==> src/rtl/paicore_hs_pkg.sv <==
// Shared types for the PAICORE handshake loop-back: FSM state encodings and the word width.
// Pure declarations; no latency or backpressure of its own.
package paicore_hs_pkg;

    localparam int PAICORE_HS_W = 32;

    typedef enum logic [1:0] {
        IN_SYNC,
        IN_IDLE,
        IN_ACK
    } in_state_t;

    typedef enum logic [1:0] {
        OUT_IDLE,
        OUT_REQ,
        OUT_WAIT
    } out_state_t;

endpackage

==> src/rtl/paicore_sync_fifo.sv <==
// Register-array FIFO with wrapping pointers and an occupancy count; head word visible combinationally.
// Push/pop take effect at the clock edge; caller must not push when full or pop when empty.
module paicore_sync_fifo #(
    parameter int DATA_W = 32,
    parameter int DEPTH  = 64,
    parameter int ADDR_W = 6
) (
    input  logic              clk,
    input  logic              rst,
    input  logic              clr,
    input  logic              push,
    input  logic [DATA_W-1:0] wr_dat,
    input  logic              pop,
    output logic [DATA_W-1:0] head_dat,
    output logic [ADDR_W:0]   level
);

    logic [DATA_W-1:0] mem [DEPTH];
    logic [ADDR_W-1:0] wr_ptr;
    logic [ADDR_W-1:0] rd_ptr;

    always_ff @(posedge clk) begin
        if (rst || clr) begin
            wr_ptr <= '0;
            rd_ptr <= '0;
            level  <= '0;
        end else begin
            if (push) wr_ptr <= wr_ptr + ADDR_W'(1);
            if (pop)  rd_ptr <= rd_ptr + ADDR_W'(1);
            case ({push, pop})
                2'b10:   level <= level + (ADDR_W+1)'(1);
                2'b01:   level <= level - (ADDR_W+1)'(1);
                default: level <= level;
            endcase
        end
    end

    // Storage is not reset; only entries below the level are ever read out.
    always_ff @(posedge clk) begin
        if (push) mem[wr_ptr] <= wr_dat;
    end

    assign head_dat = mem[rd_ptr];

endmodule

==> src/rtl/paicore_hs_loop_fifo.sv <==
// Loop-back of a 4-phase request/ack word stream through a FIFO, with counters and an ack timeout.
// Capture edge N gives in_ack after N and out_req after N+1; a full FIFO holds in_ack low until space frees.
module paicore_hs_loop_fifo
    import paicore_hs_pkg::*;
#(
    parameter int DATA_W = PAICORE_HS_W,
    parameter int DEPTH  = 64,
    parameter int ADDR_W = 6,
    parameter int ACK_TO = 1024
) (
    input  logic              clk,
    input  logic              rst,
    input  logic              i_clr,
    input  logic              in_req,
    input  logic [DATA_W-1:0] in_din,
    output logic              in_ack,
    output logic              out_req,
    output logic [DATA_W-1:0] out_dout,
    input  logic              out_ack,
    output logic [ADDR_W:0]   o_level,
    output logic [31:0]       o_in_cnt,
    output logic [31:0]       o_out_cnt,
    output logic              o_err_timeout
);

    localparam int TMR_W = $clog2(ACK_TO + 1);
    localparam logic [ADDR_W:0]  FULL_LVL = (ADDR_W+1)'(DEPTH);
    localparam logic [TMR_W-1:0] TO_LAST  = TMR_W'(ACK_TO);
    localparam logic [TMR_W-1:0] TO_PRE   = TMR_W'(ACK_TO - 1);

    in_state_t         in_state;
    out_state_t        out_state;
    logic              push;
    logic              pop;
    logic [DATA_W-1:0] head_dat;
    logic [ADDR_W:0]   level;
    logic [31:0]       in_cnt;
    logic [31:0]       out_cnt;
    logic [TMR_W-1:0]  timer;

    assign push = (in_state == IN_IDLE) && in_req && (level != FULL_LVL) && !i_clr;
    assign pop  = (out_state == OUT_REQ) && out_ack && !i_clr;

    paicore_sync_fifo #(
        .DATA_W (DATA_W),
        .DEPTH  (DEPTH),
        .ADDR_W (ADDR_W)
    ) u_fifo (
        .clk      (clk),
        .rst      (rst),
        .clr      (i_clr),
        .push     (push),
        .wr_dat   (in_din),
        .pop      (pop),
        .head_dat (head_dat),
        .level    (level)
    );

    // IN_SYNC keeps a request that straddles reset/clr from being taken as a new word.
    always_ff @(posedge clk) begin
        if (rst || i_clr) begin
            in_state <= IN_SYNC;
            in_ack   <= 1'b0;
            in_cnt   <= '0;
        end else begin
            case (in_state)
                IN_SYNC: begin
                    if (!in_req) in_state <= IN_IDLE;
                end
                IN_IDLE: begin
                    if (push) begin
                        in_ack   <= 1'b1;
                        in_cnt   <= in_cnt + 32'd1;
                        in_state <= IN_ACK;
                    end
                end
                IN_ACK: begin
                    if (!in_req) begin
                        in_ack   <= 1'b0;
                        in_state <= IN_IDLE;
                    end
                end
                default: in_state <= IN_SYNC;
            endcase
        end
    end

    always_ff @(posedge clk) begin
        if (rst || i_clr) begin
            out_state     <= OUT_IDLE;
            out_req       <= 1'b0;
            out_dout      <= '0;
            out_cnt       <= '0;
            timer         <= '0;
            o_err_timeout <= 1'b0;
        end else begin
            case (out_state)
                OUT_IDLE: begin
                    if (level != '0) begin
                        out_dout  <= head_dat;
                        out_req   <= 1'b1;
                        timer     <= '0;
                        out_state <= OUT_REQ;
                    end
                end
                OUT_REQ: begin
                    if (out_ack) begin
                        out_req   <= 1'b0;
                        out_cnt   <= out_cnt + 32'd1;
                        out_state <= OUT_WAIT;
                    end else if (timer != TO_LAST) begin
                        // Saturates at ACK_TO; the word stays offered after the flag sets.
                        timer <= timer + TMR_W'(1);
                        if (timer == TO_PRE) o_err_timeout <= 1'b1;
                    end
                end
                OUT_WAIT: begin
                    if (!out_ack) out_state <= OUT_IDLE;
                end
                default: out_state <= OUT_IDLE;
            endcase
        end
    end

    assign o_level   = level;
    assign o_in_cnt  = in_cnt;
    assign o_out_cnt = out_cnt;

endmodule

==> config.mk <==
export PLATFORM = ihp-sg13g2
export DESIGN_NAME = paicore_hs_loop_fifo
export DESIGN_NICKNAME = d
export VERILOG_FILES = /design/src/rtl/paicore_hs_pkg.sv /design/src/rtl/paicore_sync_fifo.sv /design/src/rtl/paicore_hs_loop_fifo.sv
export SDC_FILE = /design/constraint.sdc
export NUM_CORES = 2
export LEC_CHECK = 0
export CAP_MARGIN = 0
export CORE_MARGIN = 20
export CORE_UTILIZATION = 35
export CTS_CLUSTER_SIZE = 4
export DETAILED_ROUTE_END_ITERATION = 8
export DONT_BUFFER_PORTS = 1
export HOLD_SLACK_MARGIN = 0.1
export SLEW_MARGIN = 30
export SYNTH_ARGS = -nofsm -noshare
export SYNTH_HDL_FRONTEND = slang
export SYNTH_HIERARCHICAL = 1
export SYNTH_SLANG_ARGS = --single-unit
==> constraint.sdc <==
create_clock -name clk -period 4.8 [get_ports clk]
set_input_delay 0.96 -clock clk [delete_from_list [all_inputs] [get_ports clk]]
set_output_delay 0.96 -clock clk [all_outputs]
set_load 0.02 [all_outputs]
==> ihp-sg13g2_excerpts/config.mk <==
# From ihp-sg13g2/config.mk (excerpt)
# A value set with ?= is a default, which the design's own settings replace.
export DONT_USE_CELLS += \
sg13g2_lgcp_1 \
sg13g2_sighold \
sg13g2_slgcp_1 \
sg13g2_dfrbp_2
export IO_PLACER_V ?= Metal2
export IO_PLACER_H ?= Metal3
export CORE_MARGIN ?= 17.5
export PLACE_DENSITY ?= 0.65
export MIN_ROUTING_LAYER    ?= Metal2
export MAX_ROUTING_LAYER    ?= Metal5
==> ihp-sg13g2_excerpts/tech.lef <==
# From ihp-sg13g2/lef/sg13g2_tech.lef (excerpt)
LAYER Metal1
  TYPE ROUTING ;
  DIRECTION HORIZONTAL ;
  PITCH 0.42 ;
  WIDTH 0.16 ;
END Metal1
LAYER Metal2
  TYPE ROUTING ;
  DIRECTION VERTICAL ;
  PITCH 0.48 ;
  WIDTH 0.20 ;
END Metal2
LAYER Metal3
  TYPE ROUTING ;
  DIRECTION HORIZONTAL ;
  PITCH 0.42 ;
  WIDTH 0.20 ;
END Metal3
LAYER Metal4
  TYPE ROUTING ;
  DIRECTION VERTICAL ;
  PITCH 0.48 ;
  WIDTH 0.20 ;
END Metal4
LAYER Metal5
  TYPE ROUTING ;
  DIRECTION HORIZONTAL ;
  PITCH 0.42 ;
  WIDTH 0.20 ;
END Metal5
# From ihp-sg13g2/lef/sg13g2_stdcell.lef (excerpt)
SITE CoreSite
  CLASS CORE ;
  SIZE 0.48 BY 3.78 ;
END CoreSite
==> ihp-sg13g2_excerpts/setRC.tcl <==
# From ihp-sg13g2/setRC.tcl (excerpt)
# Resistance in kohm and capacitance in pF, per um of wire. Final timing uses extracted values instead.
set_layer_rc -layer Metal2 -resistance 2.53519E-03 -capacitance 1.69121E-04
set_layer_rc -layer Metal3 -resistance 1.54329E-03 -capacitance 1.82832E-04
set_layer_rc -layer Metal4 -resistance 6.31424E-04 -capacitance 1.66454E-04
set_layer_rc -layer Metal5 -resistance 6.84051E-04 -capacitance 8.57431E-05
set_wire_rc -signal -resistance 2.07259E-03 -capacitance 1.73072E-04
set_wire_rc -clock -resistance 2.48603E-03 -capacitance 1.44812E-04
==> ihp-sg13g2_excerpts/cells.lib <==
/* Excerpt of the cell library that the flow read, with its values unchanged. It holds, for a
   selection of cell families, the type with the most total area after synthesis. It also covers
   part of the worst setup path after layout. Some of that path's arcs have their delay table, in
   full. Where several tables fit an arc's edges, the slowest sets its delay; tables that set no
   delay on this path are left out. Everything else is left out. */
/* ihp-sg13g2/lib/sg13g2_stdcell_typ_1p20V_25C.lib */
library (sg13g2_stdcell_typ_1p20V_25C) {
  delay_model : table_lookup;
  capacitive_load_unit (1,pf);
  leakage_power_unit : "1pW";
  time_unit : "1ns";
  voltage_unit : "1V";
  nom_temperature : 25;
  nom_voltage : 1.2;
  operating_conditions (sg13g2_stdcell_typ_1p20V_25C) {
    process : 1;
    temperature : 25;
    voltage : 1.2;
  }
  lu_table_template (TIMING_DELAY_7x7ds1) {
    variable_1 : input_net_transition;
    variable_2 : total_output_net_capacitance;
  }
  cell (sg13g2_buf_8) {
    area : 23.5872;
    cell_leakage_power : 692.69;
    pin (X) {
      direction : "output";
      function : "A";
    }
    pin (A) {
      direction : "input";
      capacitance : 0.00856578;
    }
  }
  cell (sg13g2_dfrbpq_1) {
    area : 48.9888;
    cell_leakage_power : 510.516;
    pin (Q) {
      direction : "output";
      function : "IQ";
    }
    pin (CLK) {
      direction : "input";
      capacitance : 0.00276968;
    }
    pin (D) {
      direction : "input";
      capacitance : 0.00141962;
    }
    pin (RESET_B) {
      direction : "input";
      capacitance : 0.00508666;
    }
    ff (IQ,IQN) {
      clear : "RESET_B'";
      clocked_on : "CLK";
      next_state : "D";
    }
  }
  cell (sg13g2_mux2_1) {
    area : 18.144;
    cell_leakage_power : 246.339;
    pin (X) {
      direction : "output";
      function : "(!S*A0)+(S*A1)";
      timing () {
        related_pin : "S";
        timing_sense : negative_unate;
        timing_type : combinational;
        when : "(A0 * !A1)";
        cell_fall (TIMING_DELAY_7x7ds1) {
          index_1 ("0.0186, 0.0966, 0.174, 0.3294, 0.6408, 1.263, 2.5074");
          index_2 ("0.001, 0.0234, 0.039, 0.0648, 0.108, 0.18, 0.3");
          values ( \
            "0.138607, 0.204684, 0.240811, 0.299048, 0.395457, 0.555442, 0.821987", \
            "0.171992, 0.237997, 0.274246, 0.332492, 0.428918, 0.58914, 0.855724", \
            "0.193266, 0.259153, 0.295551, 0.353757, 0.450214, 0.610351, 0.876965", \
            "0.223782, 0.289763, 0.326061, 0.384371, 0.480781, 0.640974, 0.90745", \
            "0.268417, 0.334422, 0.370815, 0.429111, 0.525507, 0.685743, 0.952196", \
            "0.330238, 0.396961, 0.433315, 0.491585, 0.588106, 0.748273, 1.01484", \
            "0.412935, 0.481315, 0.517845, 0.576458, 0.672935, 0.833431, 1.0999" \
          );
        }
      }
    }
    pin (A0) {
      direction : "input";
      capacitance : 0.00278055;
    }
    pin (A1) {
      direction : "input";
      capacitance : 0.00288461;
    }
    pin (S) {
      direction : "input";
      capacitance : 0.00505031;
    }
  }
  cell (sg13g2_nand2b_1) {
    area : 9.072;
    pin (Y) {
      direction : "output";
      function : "!(!A_N*B)";
      timing () {
        related_pin : "A_N";
        timing_sense : positive_unate;
        timing_type : combinational;
        cell_fall (TIMING_DELAY_7x7ds1) {
          index_1 ("0.0186, 0.0966, 0.174, 0.3294, 0.6408, 1.263, 2.5074");
          index_2 ("0.001, 0.0234, 0.039, 0.0648, 0.108, 0.18, 0.3");
          values ( \
            "0.0626503, 0.158686, 0.222765, 0.32854, 0.505194, 0.799829, 1.29049", \
            "0.0948581, 0.191487, 0.25572, 0.361616, 0.538731, 0.83314, 1.32399", \
            "0.11484, 0.211766, 0.276001, 0.381948, 0.558875, 0.853438, 1.34449", \
            "0.142651, 0.240671, 0.305152, 0.411212, 0.588038, 0.882696, 1.37386", \
            "0.179495, 0.280579, 0.34457, 0.450354, 0.627321, 0.922105, 1.41301", \
            "0.224471, 0.333789, 0.397423, 0.502937, 0.67897, 0.973889, 1.46451", \
            "0.27708, 0.403655, 0.467955, 0.573956, 0.750569, 1.04411, 1.53455" \
          );
        }
      }
    }
    pin (A_N) {
      direction : "input";
      capacitance : 0.00224218;
    }
    pin (B) {
      direction : "input";
      capacitance : 0.00302537;
    }
  }
  cell (sg13g2_or4_1) {
    area : 14.5152;
    pin (X) {
      direction : "output";
      function : "(A+B+C+D)";
      timing () {
        related_pin : "D";
        timing_sense : positive_unate;
        timing_type : combinational;
        cell_rise (TIMING_DELAY_7x7ds1) {
          index_1 ("0.0186, 0.0966, 0.174, 0.3294, 0.6408, 1.263, 2.5074");
          index_2 ("0.001, 0.0234, 0.039, 0.0648, 0.108, 0.18, 0.3");
          values ( \
            "0.0574762, 0.123888, 0.167365, 0.239111, 0.358926, 0.557942, 0.890009", \
            "0.0945454, 0.161884, 0.205527, 0.277155, 0.396781, 0.59688, 0.928503", \
            "0.11793, 0.186683, 0.230225, 0.301847, 0.421452, 0.620943, 0.953191", \
            "0.150864, 0.222901, 0.266401, 0.337648, 0.457208, 0.656792, 0.988949", \
            "0.195099, 0.276421, 0.319606, 0.390295, 0.50983, 0.708066, 1.0403", \
            "0.250594, 0.348036, 0.392031, 0.462779, 0.581346, 0.780264, 1.11152", \
            "0.313451, 0.435825, 0.485233, 0.557206, 0.676973, 0.875791, 1.20862" \
          );
        }
      }
    }
    pin (A) {
      direction : "input";
      capacitance : 0.00258785;
    }
    pin (B) {
      direction : "input";
      capacitance : 0.00249715;
    }
    pin (C) {
      direction : "input";
      capacitance : 0.00246439;
    }
    pin (D) {
      direction : "input";
      capacitance : 0.00238229;
    }
  }
}
# Word-level counts from Yosys, hierarchy flattened
# Memories as Yosys holds them, arrays and structs flattened. A register that Yosys moved wholly into a read port is not among the register bits.
# Index checks and enable logic that the tools add are counted.
[word_totals]
ff_bits = 101
mem_bits_rw = 2048
in_bits = 37
output_inout_bits = 106
n_memories = 1
[mem_list]
columns = ["name", "words", "width", "rd", "rd_clocked_by_memory_dff", "wr", "line_no", "rtl"]
rows = [
  ["u_fifo.mem", 64, 32, 1, 1, 1, "paicore_sync_fifo.sv:18", "logic [DATA_W-1:0] mem [DEPTH];"],
]
[classes]
n_addsub = 7
eq_ne = 17
muxes = 20
n_bitwise = 1
reduce_logical = 23
[ops]
columns = ["cell", "n"]
rows = [
  ["32-bit by 1-bit adder with 32-bit output, second input constant", 2],
  ["11-bit two-way mux", 3],
  ["11-bit one-hot mux with 2 select lines", 1],
  ["7-bit one-hot mux with 2 select lines", 1],
  ["6-bit by 1-bit adder with 6-bit output, second input constant", 2],
  ["2-bit inequality test, second input constant", 6],
  ["11-bit by 1-bit adder with 11-bit output, second input constant", 1],
  ["11-bit by 10-bit equality test with 1-bit output, second input constant", 1],
  ["11-bit inequality test, second input constant", 1],
  ["2-bit two-way mux", 5],
  ["3-bit AND reduction", 3],
  ["2-bit AND reduction", 4],
  ["4-bit AND reduction", 2],
  ["7-bit by 1-bit adder with 7-bit output, second input constant", 1],
  ["7-bit inequality test, second input constant", 1],
  ["7-bit nonzero test", 1],
  ["7-bit by 1-bit subtractor with 7-bit output, second input constant", 1],
  ["2-bit by 1-bit equality test with 1-bit output, second input constant", 3],
  ["2-bit equality test, second input constant", 3],
  ["1-bit two-way mux", 6],
  ["2-bit one-hot mux with 3 select lines", 1],
  ["2-bit nonzero test", 3],
  ["1-bit logical AND", 5],
  ["2-bit zero test", 2],
  ["other kinds (7)", 9],
]

# Longest topological paths before layout
[logic_depth]
ltp_word = 6
mapped_depth = 15

# By module
# The synthesis kept the hierarchy.
[by_module_without_submodules]
columns = ["mod", "instances", "cells_per_inst", "area_per_inst_um2", "seq_area_each_um2"]
rows = [
  ["paicore_sync_fifo", 1, 5966, 179833.2, 101553.8],
  ["paicore_hs_loop_fifo", 1, 618, 10333.0, 5584.7],
]

# Worst setup path before layout
# No wires, ideal clock.
[synth_path]
path_kind = "input to register"
start = "in in_req"
end = "mem u_fifo.mem[31][10]"
arrival_ns = 2.255
required_time_ns = 4.678
slack_ns = 2.422
cell_stages = 13
cell_sequence = "nor2b_1 -> and2_1 -> nand2_1 -> inv_1 -> buf_16 -> nand3_1 -> buf_4 -> or2_1 -> buf_4 -> nor2_1 -> buf_8 -> buf_16 -> mux2_1"
[synth_via]
elab_chain_cells = 5
[synth_lines]
columns = ["item", "line_no", "rtl"]
rows = [
  ["start: declaration", "paicore_hs_loop_fifo.sv:14", "input logic in_req,"],
  ["1-bit logical AND (3 in a row)", "paicore_hs_loop_fifo.sv:41", "assign push = (in_state == IN_IDLE) && in_req && (level != FULL_LVL) && !i_clr;"],
  ["via push", "paicore_hs_loop_fifo.sv:33", "logic push;"],
  ["1-bit two-way mux", "paicore_sync_fifo.sv:40", "if (push) mem[wr_ptr] <= wr_dat;"],
  ["1-bit two-way mux (implied by the code)", "paicore_sync_fifo.sv:40", ""],
  ["end: declaration", "paicore_sync_fifo.sv:18", ""],
]
# The timed path passes the listed nets, and every way through them passes these cells.

# Final worst setup path
[layout_path]
start = "reg u_fifo.level[0]"
end = "mem u_fifo.mem[33][16]"
[layout_via]
elab_chain_cells = 5
[layout_lines]
columns = ["item", "line_no", "rtl"]
rows = [
  ["start: declaration", "paicore_sync_fifo.sv:15", "output logic [ADDR_W:0] level"],
  ["start signal: assignment", "paicore_sync_fifo.sv:31", "2'b10: level <= level + (ADDR_W+1)'(1);"],
  ["start signal: assignment", "paicore_sync_fifo.sv:32", "2'b01: level <= level - (ADDR_W+1)'(1);"],
  ["start signal: assignment", "paicore_sync_fifo.sv:33", "default: level <= level;"],
  ["7-bit inequality test", "paicore_hs_loop_fifo.sv:41", ""],
  ["1-bit logical AND (2 in a row)", "paicore_hs_loop_fifo.sv:41", ""],
  ["via push", "paicore_hs_loop_fifo.sv:33", ""],
  ["1-bit two-way mux", "paicore_sync_fifo.sv:40", ""],
  ["1-bit two-way mux (implied by the code)", "paicore_sync_fifo.sv:40", ""],
]
# The timed path passes the listed nets, and every way through them passes these cells.

# Use of the excerpt's cells after synthesis
[synth_cell_usage]
columns = ["cell_type", "n", "area_um2"]
rows = [
  ["dfrbpq_1", 2187, 107138.5],
  ["mux2_1", 2103, 38156.8],
  ["buf_8", 265, 6250.6],
  ["nand2b_1", 63, 571.5],
  ["or4_1", 6, 87.1],
  ["types not in the excerpt (36)", 1960, 37961.6],
  ["all cells", 6584, 190166.2],
]

# Worst setup path after layout, arc by arc
# With extracted wires. A load is pins plus wire; the timer also models wire resistance, so a delay can differ from the table's value at that load.
[layout_path_start]
path_kind = "register to register"
launch_clk_at_ns = 0.4792
[layout_arcs]
columns = ["cell_type", "arc", "edges", "input_wire_delay_ns", "in_slew_ns", "load_pF", "cell_delay_ns", "out_arrival_ns"]
rows = [
  ["dfrbpq_1", "CLK->Q", "rise->rise", 0.0000, 0.0197, 0.0695, 0.3490, 0.8283],
  ["or4_1", "C->X", "rise->rise", 0.0013, 0.2850, 0.0192, 0.2134, 1.0430],
  ["or4_1", "D->X", "rise->rise", 0.0001, 0.0902, 0.0385, 0.2005, 1.2436],
  ["nand2_1", "B->Y", "rise->fall", 0.0007, 0.1639, 0.0299, 0.2199, 1.4642],
  ["inv_1", "A->Y", "fall->rise", 0.0008, 0.1857, 0.0369, 0.2084, 1.6734],
  ["buf_1", "A->X", "rise->rise", 0.0005, 0.1774, 0.0579, 0.2670, 1.9409],
  ["nand2_1", "A->Y", "rise->fall", 0.0015, 0.2400, 0.0228, 0.2205, 2.1630],
  ["nand2b_1", "A_N->Y", "fall->fall", 0.0006, 0.1796, 0.0705, 0.4048, 2.5683],
  ["nor2_2", "A->Y", "fall->rise", 0.0012, 0.4049, 0.1526, 0.6225, 3.1919],
  ["buf_1", "A->X", "rise->rise", 0.0019, 0.6492, 0.0834, 0.4129, 3.6068],
  ["mux2_1", "S->X", "rise->fall", 0.0060, 0.3435, 0.0055, 0.2391, 3.8518],
]
[layout_capture]
arrival_ns = 3.8519
required_time_ns = 5.1624
slack_ns = 1.3105

==> metrics <==
status finished with violations; failing checks max-fanout violations; Hold/Removal Path Class register to register; CTS tree done; Ports approximately 140; Synth area leader dfrbpq_1; share of cells above drive strength 1 10.0%; Root Buffer buf_16; register bit total from synthesis roughly 2200; area fraction of the dominant cell type after synthesis 56.3%; Final setup viols 0; Die Y 777 um; antenna violations before repair 2; drt drc 0; clk slew on worst S/H paths 0.02 ns; Cell variety after synth 41; routability cong. 0.458; initial core utilization 35.2%; Initial DRC Count about 2300; # fillers 29438; Worst-Skew Late Latency 0.49 ns; Metal4 WL 5470 um; worst slew pin tran ~1.2 ns; row count 194; first-pass GRT wire length 566000 um; placed cell area a little under 0.2 mm2; Tot GR Track Use 8.19%; grt ovf 0; Metal2 WL 202000 um; WP data arrival 3.85 ns; Max rail drop VDD between 4 and 5 mV; max_cap viols 0; Post CTS Setup Buffer Count 0; Avg Cell Area, Syn 28.9 um2; pwr/cell area 246 mW/mm2; Horiz. Die Dim 777 um; Post-Route WL 394000 um; max-fanout violation count 1; sequential share of the synthesized area 56.3%; number of nets in the layout just over 9000; DRT Pass-1 Iters 7; setup total negative slack 0 ns; ANT nets after route 0; CTS sink count 2187; TritonCTS Buffers 692; WL Metal3 186000 um; most frequent cells in the layout dfrbpq_1, tiehi, mux2_1, buf_16, mux4_1; Slew headroom 51.2%; Synth Flop Type dfrbpq_1; FMAX 287 MHz; CTS HTree Levels 7; hold_ws around 0.31 ns; hold buffers post-CTS 0; clk_skew 0.0135 ns; PortBufs 0; CP max FO 8; DP HPWL around 280000 um; CP Capture Type register; Slew Viols, Final 0; top post-synthesis cells by area dfrbpq_1, mux2_1, mux4_1; Core Area 0.540 mm2; RSZ-0062 raised after global routing false; pin count of the biggest net entering global routing 65; total power around 57 mW; Post-Syn Instances 6584; routed via count approximately 59000; Leak Pwr 21200 nW; Final Cycle Share 72.7%; multi-input logic area between 0.06 and 0.07 mm2; Final Hold Viols 0; vias in the first global route 64970; Required @ worst endpoint 5.16 ns; Tap Count 0; synth warn 4; Tmin final 3.49 ns; Synth Cell Area 0.190 mm2; CP Launch Type register; register area 0.107 mm2; PostCTS Resize Cnt 0; CTS max path bufs 4; critical path type register to register; final instance area 0.233 mm2; Syn-to-layout area delta 22.4%; wire per inst 42.0 um; DIE AREA around 0.60 mm2; DR vias/cell 6.25
==> logic make-up after synthesis <==
kind of cell | after synthesis | synth area share, %
compound gates | 270 | 1.40
xor+xnor | 56 | 0.427
buf+inv | 805 | 7.25
flops | 2187 | 56.3
mux | 2692 | 31.9
other cells | 2 | 0.00763
simple gates | 572 | 2.71
==> Yosys cell counts (13+ instances only) <==
master,instances
nor2_1,112
nor3_1,22
nor2_2,49
mux2_1,2103
nand2b_1,63
nand2_1,135
buf_8,265
a221oi_1,25
nor2b_1,25
or2_1,13
buf_4,103
xor2_1,36
or3_1,26
nand3_1,37
buf_1,306
and2_1,17
a22oi_1,29
a21oi_1,108
xnor2_1,20
o21ai_1,102
buf_16,75
buf_2,27
nand4_1,34
mux4_1,589
dfrbpq_1,2187
inv_1,27
==> critical path, cell delays in order (launching register included) <==
cell	delay [ns]
dfrbpq_1	0.35
or4_1	0.21
or4_1	0.20
nand2_1	0.22
inv_1	0.21
buf_1	0.27
nand2_1	0.22
nand2b_1	0.40
nor2_2	0.62
buf_1	0.41
mux2_1	0.24
==> layout make-up <==
class                      instances  share of cell area, %
antenna                            1                0.00234
clock buffer                     785                   15.3
inverter                          29                 0.0710
multi-input combinational       3590                   29.8
timing repair buffer             608                   2.00
clock inverter                     1                0.00234
tie                             2187                   6.82
sequential                      2187                   46.0
==> sequential cells by signal (all words and copies together) (netlist names), named ones only <==
| name | flops |
|---|---|
| out_state | 2 |
| in_state | 2 |
| o_in_cnt | 32 |
| o_err_timeout | 1 |
| o_out_cnt | 32 |
| u_fifo/level | 7 |
| u_fifo/mem | 2048 |
| u_fifo/wr_ptr | 6 |
| out_req | 1 |
| out_dout | 32 |
| in_ack | 1 |
| u_fifo/rd_ptr | 6 |
| timer | 11 |
==> metal layers <==
metal	up-vias	global-route usage, %	part of all wire (%)
Metal5	-	0.0544	0.19
Metal3	724	14.2	47
Metal4	17	0.0417	1.4
Metal1	29912	-	-
Metal2	28068	18.8	51
==> path summary, 6_finish.rpt <==
| check | slack [ns] | start | depth (start not counted) | endpoint |
|---|---|---|---|---|
| worst max-delay path | 1.31 | u_fifo/level[0] | 10 | u_fifo/mem[33][16] |
| worst min-delay path | 0.31 | u_fifo/mem[22][29] | 1 | u_fifo/mem[22][29] |
| worst max register to register | 1.31 | u_fifo/level[0] | 10 | u_fifo/mem[33][16] |
| worst min register to register | 0.31 | u_fifo/mem[22][29] | 1 | u_fifo/mem[22][29] |
==> metrics by stage <==
stage          util [%]  std cells  worst slack [ns]
2_1_floorplan         -       8769              2.42
3_3_place_gp       36.5       8601             0.872
3_5_place_dp       36.5       8601             0.894
4_1_cts            43.1       9387              1.34
5_1_grt            43.1       9387              1.09
6_report           43.1       9388              1.31
==> power by group <==
group | switching, mW | internal [mW]
Combinational | 0.366 | 0.164
Clock | 8.18 | 23.7
Sequential | 0.0271 | 24.8
Note: power is estimated with default switching activity, not from simulation.
